`config.mk`:
```
export PLATFORM = asap7
export DESIGN_NAME = adc_spi_responder
export DESIGN_NICKNAME = d
export VERILOG_FILES = /design/src/rtl/adc_spi_pkg.sv /design/src/rtl/spi_shift_out.sv /design/src/rtl/adc_spi_responder.sv
export SDC_FILE = /design/constraint.sdc
export NUM_CORES = 1
export LEC_CHECK = 0
export ABC_AREA = 1
export ABC_CLOCK_PERIOD_IN_PS = 263
export BUFFER_PORTS_ARGS = -buffer_cell BUFx2_ASAP7_75t_R
export CAP_MARGIN = 30
export CORE_MARGIN = 1
export CORE_UTILIZATION = 45
export CORNER = TC
export DETAILED_ROUTE_END_ITERATION = 12
export GPL_TIMING_DRIVEN = 0
export PLACE_DENSITY = 0.73
export RECOVER_POWER = 25
export SYNTH_ARGS = -nofsm -noshare
export SYNTH_HDL_FRONTEND = slang
export SYNTH_SLANG_ARGS = --single-unit
```
`constraint.sdc`:
```
# times in ps, capacitances in fF
create_clock -name sck -period 263 [get_ports sck]
set_input_delay 26.3 -clock sck [delete_from_list [all_inputs] [get_ports sck]]
set_output_delay 26.3 -clock sck [all_outputs]
set_load 5 [all_outputs]
```
`src/rtl/adc_spi_pkg.sv`:
```
// Shared types and constants for the ADC SPI responder:
// FSM state encoding, default result width and command field order.
package adc_spi_pkg;

    typedef enum logic [2:0] {
        IDLE,
        CMD,
        NULL,
        DATA,
        DONE
    } state_t;

    localparam int unsigned ADC_DATA_BITS = 12;

    // Position of each field within the command, counted from the start bit.
    localparam int unsigned FIELD_START = 0;
    localparam int unsigned FIELD_SGL   = 1;
    localparam int unsigned FIELD_ODD   = 2;
    localparam int unsigned FIELD_MSBF  = 3;

endpackage

```
`src/rtl/spi_shift_out.sv`:
```
// Load/shift register driving the registered serial output.
// A load emits the null bit; each shift emits the next bit in the latched order.
module spi_shift_out #(
    parameter int unsigned WIDTH = 12
) (
    input  logic             clk,
    input  logic             reset,
    input  logic             load,
    input  logic             shift,
    input  logic             clear,
    input  logic             msbf,
    input  logic [WIDTH-1:0] load_data,
    output logic             sdo
);

    logic [WIDTH-1:0] shreg;
    logic             msbf_r;

    always_ff @(posedge clk or posedge reset) begin
        if (reset) begin
            shreg  <= '0;
            msbf_r <= 1'b0;
            sdo    <= 1'b0;
        end else if (load) begin
            shreg  <= load_data;
            msbf_r <= msbf;
            sdo    <= 1'b0;
        end else if (shift) begin
            if (msbf_r) begin
                sdo   <= shreg[WIDTH-1];
                shreg <= {shreg[WIDTH-2:0], 1'b0};
            end else begin
                sdo   <= shreg[0];
                shreg <= {1'b0, shreg[WIDTH-1:1]};
            end
        end else if (clear) begin
            sdo <= 1'b0;
        end
    end

endmodule

```
`src/rtl/adc_spi_responder.sv`:
```
// Device end of the two-channel ADC SPI link: decodes start/sgl/odd/msbf,
// snapshots the selected (or clamped differential) sample and shifts it out.
module adc_spi_responder
    import adc_spi_pkg::*;
#(
    parameter int unsigned DATA_BITS = ADC_DATA_BITS
) (
    input  logic                 sck,
    input  logic                 reset,
    input  logic                 chip_en,
    input  logic                 sdi,
    input  logic [DATA_BITS-1:0] sample0,
    input  logic [DATA_BITS-1:0] sample1,
    output logic                 sdo,
    output logic                 busy,
    output logic                 cmd_sgl,
    output logic                 cmd_odd,
    output logic                 frame_done,
    output logic                 frame_error
);

    localparam int unsigned CW = ($clog2(DATA_BITS + 1) < 2) ? 2 : $clog2(DATA_BITS + 1);

    state_t         state, state_n;
    logic [CW-1:0]  cnt, cnt_n;
    logic [CW-1:0]  field;
    logic           sgl_t, sgl_n, odd_t, odd_n;
    logic           cmd_sgl_n, cmd_odd_n, done_n, err_n;
    logic           load, shift, clear;
    logic [DATA_BITS:0]   diff;
    logic [DATA_BITS-1:0] result;

    assign field = cnt + CW'(FIELD_SGL);
    assign busy  = (state != IDLE);

    // Pseudo-differential result is formed one bit wider so a borrow marks "negative".
    always_comb begin
        diff = '0;
        if (sgl_t) begin
            result = odd_t ? sample1 : sample0;
        end else begin
            diff   = odd_t ? ({1'b0, sample1} - {1'b0, sample0})
                           : ({1'b0, sample0} - {1'b0, sample1});
            result = diff[DATA_BITS] ? '0 : diff[DATA_BITS-1:0];
        end
    end

    always_ff @(posedge sck or posedge reset) begin
        if (reset) begin
            state       <= IDLE;
            cnt         <= '0;
            sgl_t       <= 1'b0;
            odd_t       <= 1'b0;
            cmd_sgl     <= 1'b0;
            cmd_odd     <= 1'b0;
            frame_done  <= 1'b0;
            frame_error <= 1'b0;
        end else begin
            state       <= state_n;
            cnt         <= cnt_n;
            sgl_t       <= sgl_n;
            odd_t       <= odd_n;
            cmd_sgl     <= cmd_sgl_n;
            cmd_odd     <= cmd_odd_n;
            frame_done  <= done_n;
            frame_error <= err_n;
        end
    end

    always_comb begin
        state_n   = state;
        cnt_n     = cnt;
        sgl_n     = sgl_t;
        odd_n     = odd_t;
        cmd_sgl_n = cmd_sgl;
        cmd_odd_n = cmd_odd;
        done_n    = 1'b0;
        err_n     = 1'b0;
        load      = 1'b0;
        shift     = 1'b0;
        clear     = 1'b0;
        case (state)
            IDLE: begin
                if (!chip_en && sdi) begin
                    state_n = CMD;
                    cnt_n   = '0;
                end
            end
            CMD: begin
                if (chip_en) begin
                    state_n = IDLE;
                    cnt_n   = '0;
                    clear   = 1'b1;
                    err_n   = 1'b1;
                end else if (field == CW'(FIELD_MSBF)) begin
                    load      = 1'b1;
                    cmd_sgl_n = sgl_t;
                    cmd_odd_n = odd_t;
                    cnt_n     = '0;
                    state_n   = NULL;
                end else begin
                    if (field == CW'(FIELD_SGL)) sgl_n = sdi;
                    if (field == CW'(FIELD_ODD)) odd_n = sdi;
                    cnt_n = cnt + CW'(1);
                end
            end
            NULL: begin
                if (chip_en) begin
                    state_n = IDLE;
                    cnt_n   = '0;
                    clear   = 1'b1;
                    err_n   = 1'b1;
                end else begin
                    shift   = 1'b1;
                    cnt_n   = CW'(1);
                    state_n = DATA;
                end
            end
            DATA: begin
                // Completion is checked before chip_en so a deselect on the final edge is not an error.
                if (cnt == CW'(DATA_BITS)) begin
                    state_n = DONE;
                    cnt_n   = '0;
                    clear   = 1'b1;
                    done_n  = 1'b1;
                end else if (chip_en) begin
                    state_n = IDLE;
                    cnt_n   = '0;
                    clear   = 1'b1;
                    err_n   = 1'b1;
                end else begin
                    shift = 1'b1;
                    cnt_n = cnt + CW'(1);
                end
            end
            DONE: begin
                if (chip_en) state_n = IDLE;
            end
            default: begin
                state_n = IDLE;
                cnt_n   = '0;
                clear   = 1'b1;
            end
        endcase
    end

    spi_shift_out #(
        .WIDTH(DATA_BITS)
    ) u_shift (
        .clk       (sck),
        .reset     (reset),
        .load      (load),
        .shift     (shift),
        .clear     (clear),
        .msbf      (sdi),
        .load_data (result),
        .sdo       (sdo)
    );

endmodule

```
==> results of run 1 <==
## worst max-delay path, delay by kind of cell, from the launching register on
| kind | cells | cell delay (ps) |
|---|---|---|
| AND/OR/NAND/NOR | 4 | 110 |
| AO/OA/AOI/OAI | 3 | 42 |
| flip-flops | 1 | 83 |
| buffers and inverters | 2 | 30 |
## cells in the final DEF (no fill, tap or decap), drive strengths merged, types with 4 or more instances in the layout
master and count:
AO32 8, DFFASRHQN 27, OAI21 46, AND2 15
NAND3 4, NAND2 71, AND3 5, AO21 30
OR2 6, NOR2 72, XOR2 18, INV 74
OR3 11, AOI21 29, OA21 13, BUF 76
OA211 7, TIEHI 27, XNOR2 7
## per-layer routing
metal | routed length, um | part of all wire | vias up | GRT usage
M1 | - | - | 1673 | -
M2 | 397 | 0.36 | 2343 | 0.1813
M3 | 606 | 0.55 | 189 | 0.1897
M4 | 86 | 0.077 | 20 | 0.01263
M5 | 20 | 0.018 | 0 | 0.01405
M6 | 0 | 0 | 0 | 0
M7 | 0 | 0 | - | 0
## final cells by class
| class | instances | share of cell area |
|---|---|---|
| plain buffers | 16 | 0.03048 |
| well taps | 78 | 0.03686 |
| multi-input cells | 355 | 0.6085 |
| repair buffers | 57 | 0.07821 |
| clock inverters | 1 | 0.001418 |
| clock buffers | 3 | 0.004962 |
| tie cells | 27 | 0.01914 |
| inverters | 73 | 0.05458 |
| flip-flops and latches | 27 | 0.1659 |
## report_power, final
group / internal, mW / total (mW) / switching (mW) / leakage, nW
Clock: 0.0228 / 0.0621 / 0.0393 / 0.460
Sequential: 0.165 / 0.209 / 0.0447 / 4.33
Combinational: 0.293 / 0.649 / 0.355 / 43.6
Total: 0.481 / 0.920 / 0.439 / 48.4
## path summary, 6_finish.rpt
path / startpoint / endpoint / slack (ps)
max: cnt[3]$_DFFE_PP0P_ / u_shift.shreg[6]$_DFFE_PP0P_ / -22
min: chip_en / state[2]$_DFFE_PP0P_ / 8
max reg2reg: cnt[3]$_DFFE_PP0P_ / u_shift.shreg[6]$_DFFE_PP0P_ / -22
min reg2reg: cmd_sgl$_DFFE_PP0P_ / cmd_sgl$_DFFE_PP0P_ / 69
max in group asynchronous: reset / cnt[3]$_DFFE_PP0P_ / 196
min in group asynchronous: reset / frame_done$_DFF_PP0_ / 24
## cells by family (layout without fill, tap and decap cells)
| kind of cell | Yosys count | count (layout) | share of synthesized area |
|---|---|---|---|
| AOI/OAI and AO/OA | 138 | 138 | 0.2904 |
| and+or+nand+nor | 190 | 191 | 0.3399 |
| other | 1 | 27 | 0.0008345 |
| xor gates and xnor gates | 25 | 25 | 0.07650 |
| adders and majority gates | 1 | 1 | 0.002503 |
| buffers and inverters | 89 | 150 | 0.09458 |
| DFF | 27 | 27 | 0.1953 |
## Yosys cell counts
library cell | number | share of area
OR3x2 | 1 | 0.0019
BUFx12f | 1 | 0.0050
NOR3x1 | 2 | 0.0061
XOR2x2 | 18 | 0.055
BUFx2 | 6 | 0.0083
NOR2x2 | 5 | 0.014
OAI21x1 | 46 | 0.10
AO22x1 | 1 | 0.0025
INVx5 | 1 | 0.0019
OR2x2 | 6 | 0.010
OA21x2 | 13 | 0.025
AND4x1 | 2 | 0.0039
AND2x4 | 3 | 0.0083
OA211x2 | 7 | 0.016
AOI21x1 | 29 | 0.065
INVx1 | 69 | 0.058
NAND3x1 | 4 | 0.012
AND2x2 | 12 | 0.020
AO32x1 | 8 | 0.018
XNOR2x2 | 7 | 0.021
TIEHIx1 | 1 | 0.00083
INVx2 | 3 | 0.0033
BUFx6f | 3 | 0.0083
AOI211x1 | 2 | 0.0067
OAI22x1 | 2 | 0.0056
OR4x1 | 1 | 0.0019
NOR2x1 | 66 | 0.11
AO21x1 | 30 | 0.050
AND5x1 | 2 | 0.0045
OR3x1 | 10 | 0.017
NAND2x1 | 68 | 0.11
DFFASRHQNx1 | 27 | 0.20
NAND2x2 | 3 | 0.0083
BUFx3 | 6 | 0.010
AND3x1 | 5 | 0.0083
MAJx2 | 1 | 0.0025
## repair_timing
item                                   in CTS  in global routing
pin swaps                                   8                  6
setup endpoints to repair                  18                 15
endpoints found under the hold margin       2                  0
hold buffers                                1                  0
resized for setup                          11                  3
setup buffers                              25                  3
cloned                                      0                  1
## through the flow
step,utilization,hold slack [ps],total power [mW],worst slack (ps)
global route,0.5453,6.129,0.9576,-28.56
finish,0.5453,7.889,0.9201,-21.52
global placement,0.5129,59.04,0.8046,-45.29
floorplan,-,34.20,0.7358,-25.81
detailed placement,0.5129,58.04,0.8105,-43.97
CTS,0.5410,6.494,0.9098,-20.14
==> run metrics, run 1 <==
Synth Cell Area 52.42 um^2; final hold vios 0; Setup violations, final 14; FILL cells 615; nets 588; Initial Util 0.4632; Avg Vias per Cell 6.633; final critical-path share of the clock period 1.082; Min-Delay Path Depth 3; Crit Path Max Fanout 6; Synth Register Bits 27; count of input and output buffers 28; Num CTS Buffers 3; final instance area 61.70 um^2; Peak VDD IR between 0.005 and 0.006 V; post-route setup slack -21.52 ps; Rows 39; Startpoint Class register; H-tree Lvls 1; Max-Slew Margin vs Limit 0.2425; PwrDens between 10,000 and 15,000 nW/um^2; Reg area just over 10 um^2; first-pass GRT wire length 1.799 mm; final wirelength ~1.1 mm; DRC viols 0; Arr. time, crit path 323 ps; Worst-Skew Late Latency 55 ps; gp weighted congestion 0.5064; crit-path cells OR3x2, AND2x4, AOI21x1, AND2x4, INVx6, BUFx3, OAI21x1, NOR2x1, OAI21x1; flip-flop count of the largest register, all copies and words added 12; vias in the first global route 3,979; Boundary Pins 34; leakage 48.39 nW; largest net degree at the start of global routing 28; area added between synthesis and finish 17.72%; Avg WL per Cell 1.743 um; Setup Crit Path Kind register to register; Multi-input gate area 37.54 um^2; failing checks negative setup slack; Crit-path slowest cell DFFASRHQNx1; worst-margin pin slew between 200 and 250 ps; Post-DP Area 58.04 um^2; Antenna Nets Post-Route 0; DR pass1 iterations 3; Period minus WS final 284.5 ps; synth warn 1; Synth Instances 471; die footprint 163.6 um^2; CP endpoint kind register; vias roughly 4,200; Core ar. between 100 and 150 um^2; Congestion Overflow GR 0; Die W 12.79 um; Final Max Slew Viols 0; Die H 12.79 um; Total GRT Usage 0.08285; RSZ-0062 raised after global routing yes; fraction of layout cells with a size suffix above 1 0.2987; max_cap viols 0; HP Class primary input to register; status finished with violations; DRT iter0 DRCs between 50 and 60; post-DP HPWL 876.8 um; Largest Register u_shift.shreg; sequential share of the synthesized area 0.1953; data required time of the critical path 301 ps; TNS Setup -248.2 ps; Clock Tree Buf Depth 2; synth unique cells 36; Inst Count DP 603; Max Clock Skew 2.935 ps; post-route insts no fill 637; Root Driver BUFx4; largest registers u_shift.shreg x12, cnt x4, state x3; antenna cells 0; Clock Sink Count 27; CTS tree built; worst r2r path cells 9; Avg Cell Area, Syn 0.1113 um^2; Max Fclk 3.515 GHz; clock slew at reported path FFs 30 ps; crit-path max cell delay approximately 83 ps
Note: power is estimated with default switching activity, not from simulation.
==> inputs of run 2 (changes only) <==
--- a/config.mk
+++ b/config.mk
@@ -9,6 +9,7 @@
 export ABC_CLOCK_PERIOD_IN_PS = 263
 export BUFFER_PORTS_ARGS = -buffer_cell BUFx2_ASAP7_75t_R
 export CAP_MARGIN = 30
+export CORE_ASPECT_RATIO = 1.1
 export CORE_MARGIN = 1
 export CORE_UTILIZATION = 45
 export CORNER = TC
==> run 2 against run 1 <==
Compared with the run above: the flow still finishes with violations (negative setup slack); final cell count up 0.31%; flip-flop and latch count unchanged; clock skew rose by 0.42 ps; global-route usage is 0.11 points lower; non-clock buffer count shrank 1; cell area rose by 0.12%; worst setup slack lost 1.2 ps; register-to-register slack about the same; largest cell class unchanged; highest routed layer unchanged.
==> run metrics, run 2 (synthesis gave the netlist of run 1 again) <==
status finished with violations; failing checks negative setup slack; Setup violations, final 13; Final Max Slew Viols 0; Max Fclk 3.500 GHz; Arr. time, crit path 323 ps; leakage 48.32 nW; Final Util 0.5439; Total GRT Usage 0.08178; DR pass1 iterations 4; DRT iter0 DRCs 65; largest registers u_shift.shreg x12, cnt x4, state x3; data required time of the critical path approximately 300 ps; commonest non-fill, non-tap cell in the layout NAND2x1; clock power share 0.064; Flop pwr share 0.226; fraction of layout cells with a size suffix above 1 0.2980; Boundary Pins 34; crit-path cells OR3x2, AND2x4, AOI21x1, AND2x4, INVx6, BUFx6f, OAI21x1, NOR2x1, OAI21x1; PwrDens 14,950 nW/um^2; R2R Path End u_shift.shreg[8]$_DFFE_PP0P_; r2r setup slk -23 ps; r2r startpoint cnt[3]$_DFFE_PP0P_; final hold vios 0; Antenna Nets Post-Route 0; nets 586; Avg Vias per Cell 6.407; Inst Count DP around 610; area added between synthesis and finish 17.86%; crit-path max cell delay between 80 and 90 ps; Setup Crit Path Kind register to register; post-DP HPWL roughly 900 um; Crit Path Max Fanout 6; Min-Delay Path Depth 3; largest net degree at the start of global routing 28; Worst-Skew Late Latency 54 ps; worst r2r path cells 9; flip-flop count of the largest register, all copies and words added 12; Period minus WS final ~290 ps; most frequent cells in the layout 68 x NAND2x1, 66 x INVx1, 62 x NOR2x1, 46 x OAI21x1, 33 x BUFx2; Startpoint Class register; Num CTS Buffers 3; Root Driver BUFx4; Final Power 923.4 uW; WP buf/inv 2; final wirelength 1.062 mm; Clock Tree Buf Depth 2; Congestion Overflow GR 0; Clock Sink Count 27; die footprint 163.7 um^2; Max-Slew Margin vs Limit 0.2803; clock slew at reported path FFs 27 ps; Crit-path slowest cell DFFASRHQNx1; hold wc startpoint chip_en; Die W 12.29 um; DRC viols 0; internal power 491.2 uW; Largest Register u_shift.shreg; CP endpoint kind register; worst-margin pin slew 230.3 ps; CP delay by family, top simple AND/OR/NAND/NOR gates; Logic pwr share 0.710; RSZ-0062 raised after global routing yes; H-tree Lvls 1; CTS tree built; Rows 41; HP Class primary input to register; gp weighted congestion 0.5477; Die H 13.32 um; first-pass GRT wire length 1.784 mm; vias 4,094; Initial Util 0.4615; Peak VDD IR 0.005924 V; Max Clock Skew between 3 and 4 ps; count of input and output buffers 28; hold endpoint state[2]$_DFFE_PP0P_; vias in the first global route a little under 4,000; TNS Setup -234.8 ps; max_cap viols 0; Core ar. 113.6 um^2; antenna cells 0; Switching Power between 400 and 500 uW; post-route insts no fill approximately 640; post-route setup slack -22.74 ps; sw frac 0.4679; Avg WL per Cell ~1.7 um; final critical-path share of the clock period 1.086
[run 2: per-layer routing]
layer / share of wire / up-vias / GRT usage / routed length (um)
M7: 0 / - / 0 / 0
M6: 0 / 0 / 0 / 0
M5: 0.014 / 0 / 0.01075 / 15
M4: 0.077 / 15 / 0.01080 / 82
M3: 0.56 / 186 / 0.1914 / 595
M2: 0.35 / 2225 / 0.1774 / 369
M1: - / 1668 / - / -
[run 2: worst min-delay path, cell delays in order]
cell	delay, ps
BUFx2	17
INVx2	12
AO32x1	26
[run 2: worst max-delay path by stage]
stage	end	from	cells after the start	slack (ps)
after detailed placement	u_shift.shreg[5]$_DFFE_PP0P_	cnt[1]$_DFFE_PP0P_	10	-46
after floorplan	u_shift.shreg[5]$_DFFE_PP0P_	cnt[1]$_DFFE_PP0P_	10	-26
final	u_shift.shreg[8]$_DFFE_PP0P_	cnt[3]$_DFFE_PP0P_	9	-23
after global routing	u_shift.shreg[8]$_DFFE_PP0P_	cnt[0]$_DFFE_PP0P_	11	-30
after CTS	u_shift.shreg[5]$_DFFE_PP0P_	cnt[0]$_DFFE_PP0P_	11	-20
after global placement	u_shift.shreg[5]$_DFFE_PP0P_	cnt[1]$_DFFE_PP0P_	10	-43
[run 2: per-stage QoR]
step                      worst slack, ps  area [um^2]  hold WS, ps
after CTS                          -19.78        61.22        9.943
after floorplan                    -25.81        53.73        34.20
after global routing               -29.62        61.78        9.488
after detailed placement           -45.53        58.16        57.95
after global placement             -42.88        58.16        58.08
final                              -22.74        61.78        10.95
[run 2: power groups by stage]
stage	sequential (mW)	clock, mW	combinational [mW]
6_report	0.209	0.0589	0.656
5_1_grt	0.211	0.0637	0.687
4_1_cts	0.206	0.0606	0.649
3_5_place_dp	0.209	0	0.602
3_3_place_gp	0.208	0	0.595
2_1_floorplan	0.204	0	0.532
[run 2: timing repair]
action,in CTS,in global routing
pin swaps,9,6
resized for setup,11,7
endpoints found under the hold margin,2,0
hold buffers,1,0
endpoints found under the setup margin,16,15
setup buffers,24,4
[run 2: area by class of cell]
type	count	area (um^2)
Timing Repair Buffer	56	4.855
Tap cell	82	2.391
Tie cell	27	1.181
Fill cell	612	51.80
Sequential cell	27	10.24
Clock buffer	4	0.3791
Inverter	73	3.368
Multi-Input combinational cell	354	37.46
Buffer	16	1.910
==> inputs of run 3 (changes only) <==
--- a/config.mk
+++ b/config.mk
@@ -8,7 +8,7 @@
 export ABC_AREA = 1
 export ABC_CLOCK_PERIOD_IN_PS = 263
 export BUFFER_PORTS_ARGS = -buffer_cell BUFx2_ASAP7_75t_R
-export CAP_MARGIN = 30
+export CAP_MARGIN = 20
 export CORE_ASPECT_RATIO = 1.1
 export CORE_MARGIN = 1
 export CORE_UTILIZATION = 45
@@ -19,4 +19,6 @@
 export RECOVER_POWER = 25
 export SYNTH_ARGS = -nofsm -noshare
 export SYNTH_HDL_FRONTEND = slang
+export SYNTH_HIERARCHICAL = 1
+export SYNTH_MINIMUM_KEEP_SIZE = 0
 export SYNTH_SLANG_ARGS = --single-unit
==> run 3 against run 2 <==
Compared with the run above: hold slack lost 7.1 ps; cell area grew 3.6%; the run still ends with negative setup slack unresolved; largest cell class unchanged; worst setup slack lost 38 ps; maximum frequency shrank 12%.
==> run metrics, run 3 <==
nets between 600 and 700; Root Driver BUFx4; Initial Util 0.4599; Synth Flop Type DFFASRHQNx1; sequential share of the synthesized area 0.1873; die footprint 169.5 um^2; Switching Power 505.2 uW; Rows 42; hold wc startpoint chip_en; Num CTS Buffers 3; clock power share 0.063; Congestion Overflow GR 0; post-DP HPWL ~900 um; Antenna Nets Post-Route 0; largest net degree at the start of global routing 17; DRC viols 0; worst r2r path cells 13; synth unique cells 34; Period minus WS final 323.8 ps; fraction of synthesized cell area in xor and xnor cells 0.08300; final critical-path share of the clock period 1.231; Die W 12.51 um; DR pass1 iterations 2; failing checks negative setup slack; Synth Cell Area ~55 um^2; Max Clock Skew 3.774 ps; worst-margin pin slew 123.3 ps; Setup violations, final 14; WP buf/inv 3; Max-Slew Margin vs Limit 0.6148; top cell type's share of synthesized area 0.1873; data required time of the critical path 303 ps; area added between synthesis and finish 17.11%; Startpoint Class register; synth warn 33; max_cap viols 0; Total GRT Usage 0.08266; Flop pwr share 0.181; commonest non-fill, non-tap cell in the layout NAND2x1; Avg Vias per Cell 6.372; crit path launch odd_t$_DFFE_PP0P_; Synth Register Bits 27; final wirelength 1.136 mm; leading cell types by count after synthesis 78 x NAND2x1, 73 x INVx1, 50 x NOR2x1; r2r startpoint odd_t$_DFFE_PP0P_; internal power around 500 uW; Hold WS 3.851 ps; antenna cells 0; dominant cell by count in the synthesized netlist NAND2x1; gp weighted congestion 0.5293; Avg WL per Cell 1.716 um; leading area contributor after synthesis DFFASRHQNx1; Most common cell on crit path OAI21x1; crit-path cells BUFx12, OAI21x1, AOI21x1, INVx1, NAND2x1, OAI21x1, AOI21x1, OAI21x1, BUFx3, OAI21x1, AND2x2, AOI21x1, NAND2x1; compound-cell area share of the yosys netlist 0.2746; sw frac 0.5035; flip-flop count of the largest register, all copies and words added 12; most frequent cells in the layout 77 x NAND2x1, 70 x INVx1, 48 x NOR2x1, 43 x AO21x1, 42 x OAI21x1; largest registers u_shift/shreg x12, cnt x4, state x3; Clock Sink Count 27; vias roughly 4,200; Avg Cell Area, Syn 0.1117 um^2; worst setup path endpoint u_shift/shreg[1]$_DFFE_PP0P_; R2R Path End u_shift/shreg[1]$_DFFE_PP0P_; clock slew at reported path FFs 31 ps; Final Max Slew Viols 0; count of input and output buffers 32; CP endpoint kind register; r2r setup slk -61 ps; Largest Register u_shift/shreg; post-synthesis simple-gate area fraction 0.3451; status finished with violations; fraction of layout cells with a size suffix above 1 0.2958; Post-synth ARST share 1.000; Core ar. 118.8 um^2; largest family of logic cells by synthesized area simple AND/OR/NAND/NOR gates; CTS tree built; Boundary Pins 34; PwrDens approximately 16,000 nW/um^2; CP delay by family, top compound AO/OA/AOI/OAI gates; leakage between 40 and 50 nW; Synth area leaders DFFASRHQNx1 19%, NAND2x1 12%, OAI21x1 9.0%, NOR2x1 8.0%, AO21x1 6.9%; Arr. time, crit path 364 ps; first-pass GRT wire length 1.810 mm; Setup Crit Path Kind register to register; Max Fclk 3.089 GHz; Crit Path Max Fanout 5; vias in the first global route a little under 4,000; post-route setup slack -60.77 ps; RSZ-0062 raised after global routing yes; Clock Tree Buf Depth 2; WP depth 13; final hold vios 0; H-tree Lvls 1; Final Power 1.003 mW; DRT iter0 DRCs 34; post-synthesis adder-cell area fraction 0; Logic pwr share 0.756; Peak VDD IR between 0.008 and 0.009 V; HP Class primary input to register; crit-path max cell delay 64 ps; TNS Setup -664.3 ps; Worst-Skew Late Latency about 56 ps; Die H 13.56 um; Synth Instances 489; Crit-path slowest cell DFFASRHQNx1
run 3: cell type report:
class,instances,area [um^2]
Clock inverter,1,0.08748
Buffer,14,1.793
Multi-Input combinational cell,359,38.86
Timing Repair Buffer,60,4.884
Sequential cell,27,10.24
Inverter,87,4.184
Tap cell,84,2.449
Tie cell,27,1.181
Fill cell,674,54.82
Clock buffer,3,0.3062
run 3: cells by family (layout without fill, tap and decap cells):
| logic type | after synthesis | after routing |
|---|---|---|
| buf+inv | 101 | 165 |
| simple gates | 192 | 192 |
| other cells | 2 | 27 |
| flops | 27 | 27 |
| compound gates | 139 | 139 |
| xor+xnor | 28 | 28 |
run 3: routing by layer:
metal,GRT usage,up-vias,wire length (um)
M7,0,-,0
M4,0.009192,24,86
M3,0.1901,186,632
M2,0.1805,2316,392
M5,0.01567,0,24
M1,-,1692,-
M6,0,0,0
run 3: per-stage QoR:
step                area [um^2]  utilization  worst slack, ps  std cells
floorplan                 55.83            -           -51.84        514
global placement          60.61       0.5102           -84.00        630
detailed placement        60.61       0.5102           -85.25        630
CTS                       62.56       0.5266           -62.34        651
global route              63.98       0.5385           -75.31        662
finish                    63.98       0.5385           -60.77        662
run 3: worst min-delay path: stages:
cell and delay (ps):
BUFx2 19, NOR2x1 12, OA21x2 22
run 3: worst min path at each step:
stage / endpoint / slack, ps / cells after the start
after CTS: state[2]$_DFFE_PP0P_ / 3 / 3
after global routing: state[2]$_DFFE_PP0P_ / 4 / 3
after floorplan: cmd_odd$_DFFE_PP0P_ / 32 / 1
after global placement: frame_error$_DFF_PP0_ / 57 / 2
final: state[2]$_DFFE_PP0P_ / 4 / 3
after detailed placement: state[0]$_DFFE_PP0P_ / 58 / 2
run 3: repair_timing:
item,4_1_cts,5_1_grt
gates cloned,1,1
hold buffers,2,0
resized for setup,5,11
pin swaps,11,15
setup endpoints to repair,16,15
setup buffers,14,10
endpoints found under the hold margin,30,0
run 3: power groups by stage:
| stage | combinational [mW] | clock, mW | sequential [mW] |
|---|---|---|---|
| 2_1_floorplan | 0.594 | 0 | 0.181 |
| 3_3_place_gp | 0.679 | 0 | 0.185 |
| 3_5_place_dp | 0.683 | 0 | 0.186 |
| 4_1_cts | 0.728 | 0.0631 | 0.180 |
| 5_1_grt | 0.793 | 0.0670 | 0.184 |
| 6_report | 0.759 | 0.0632 | 0.181 |
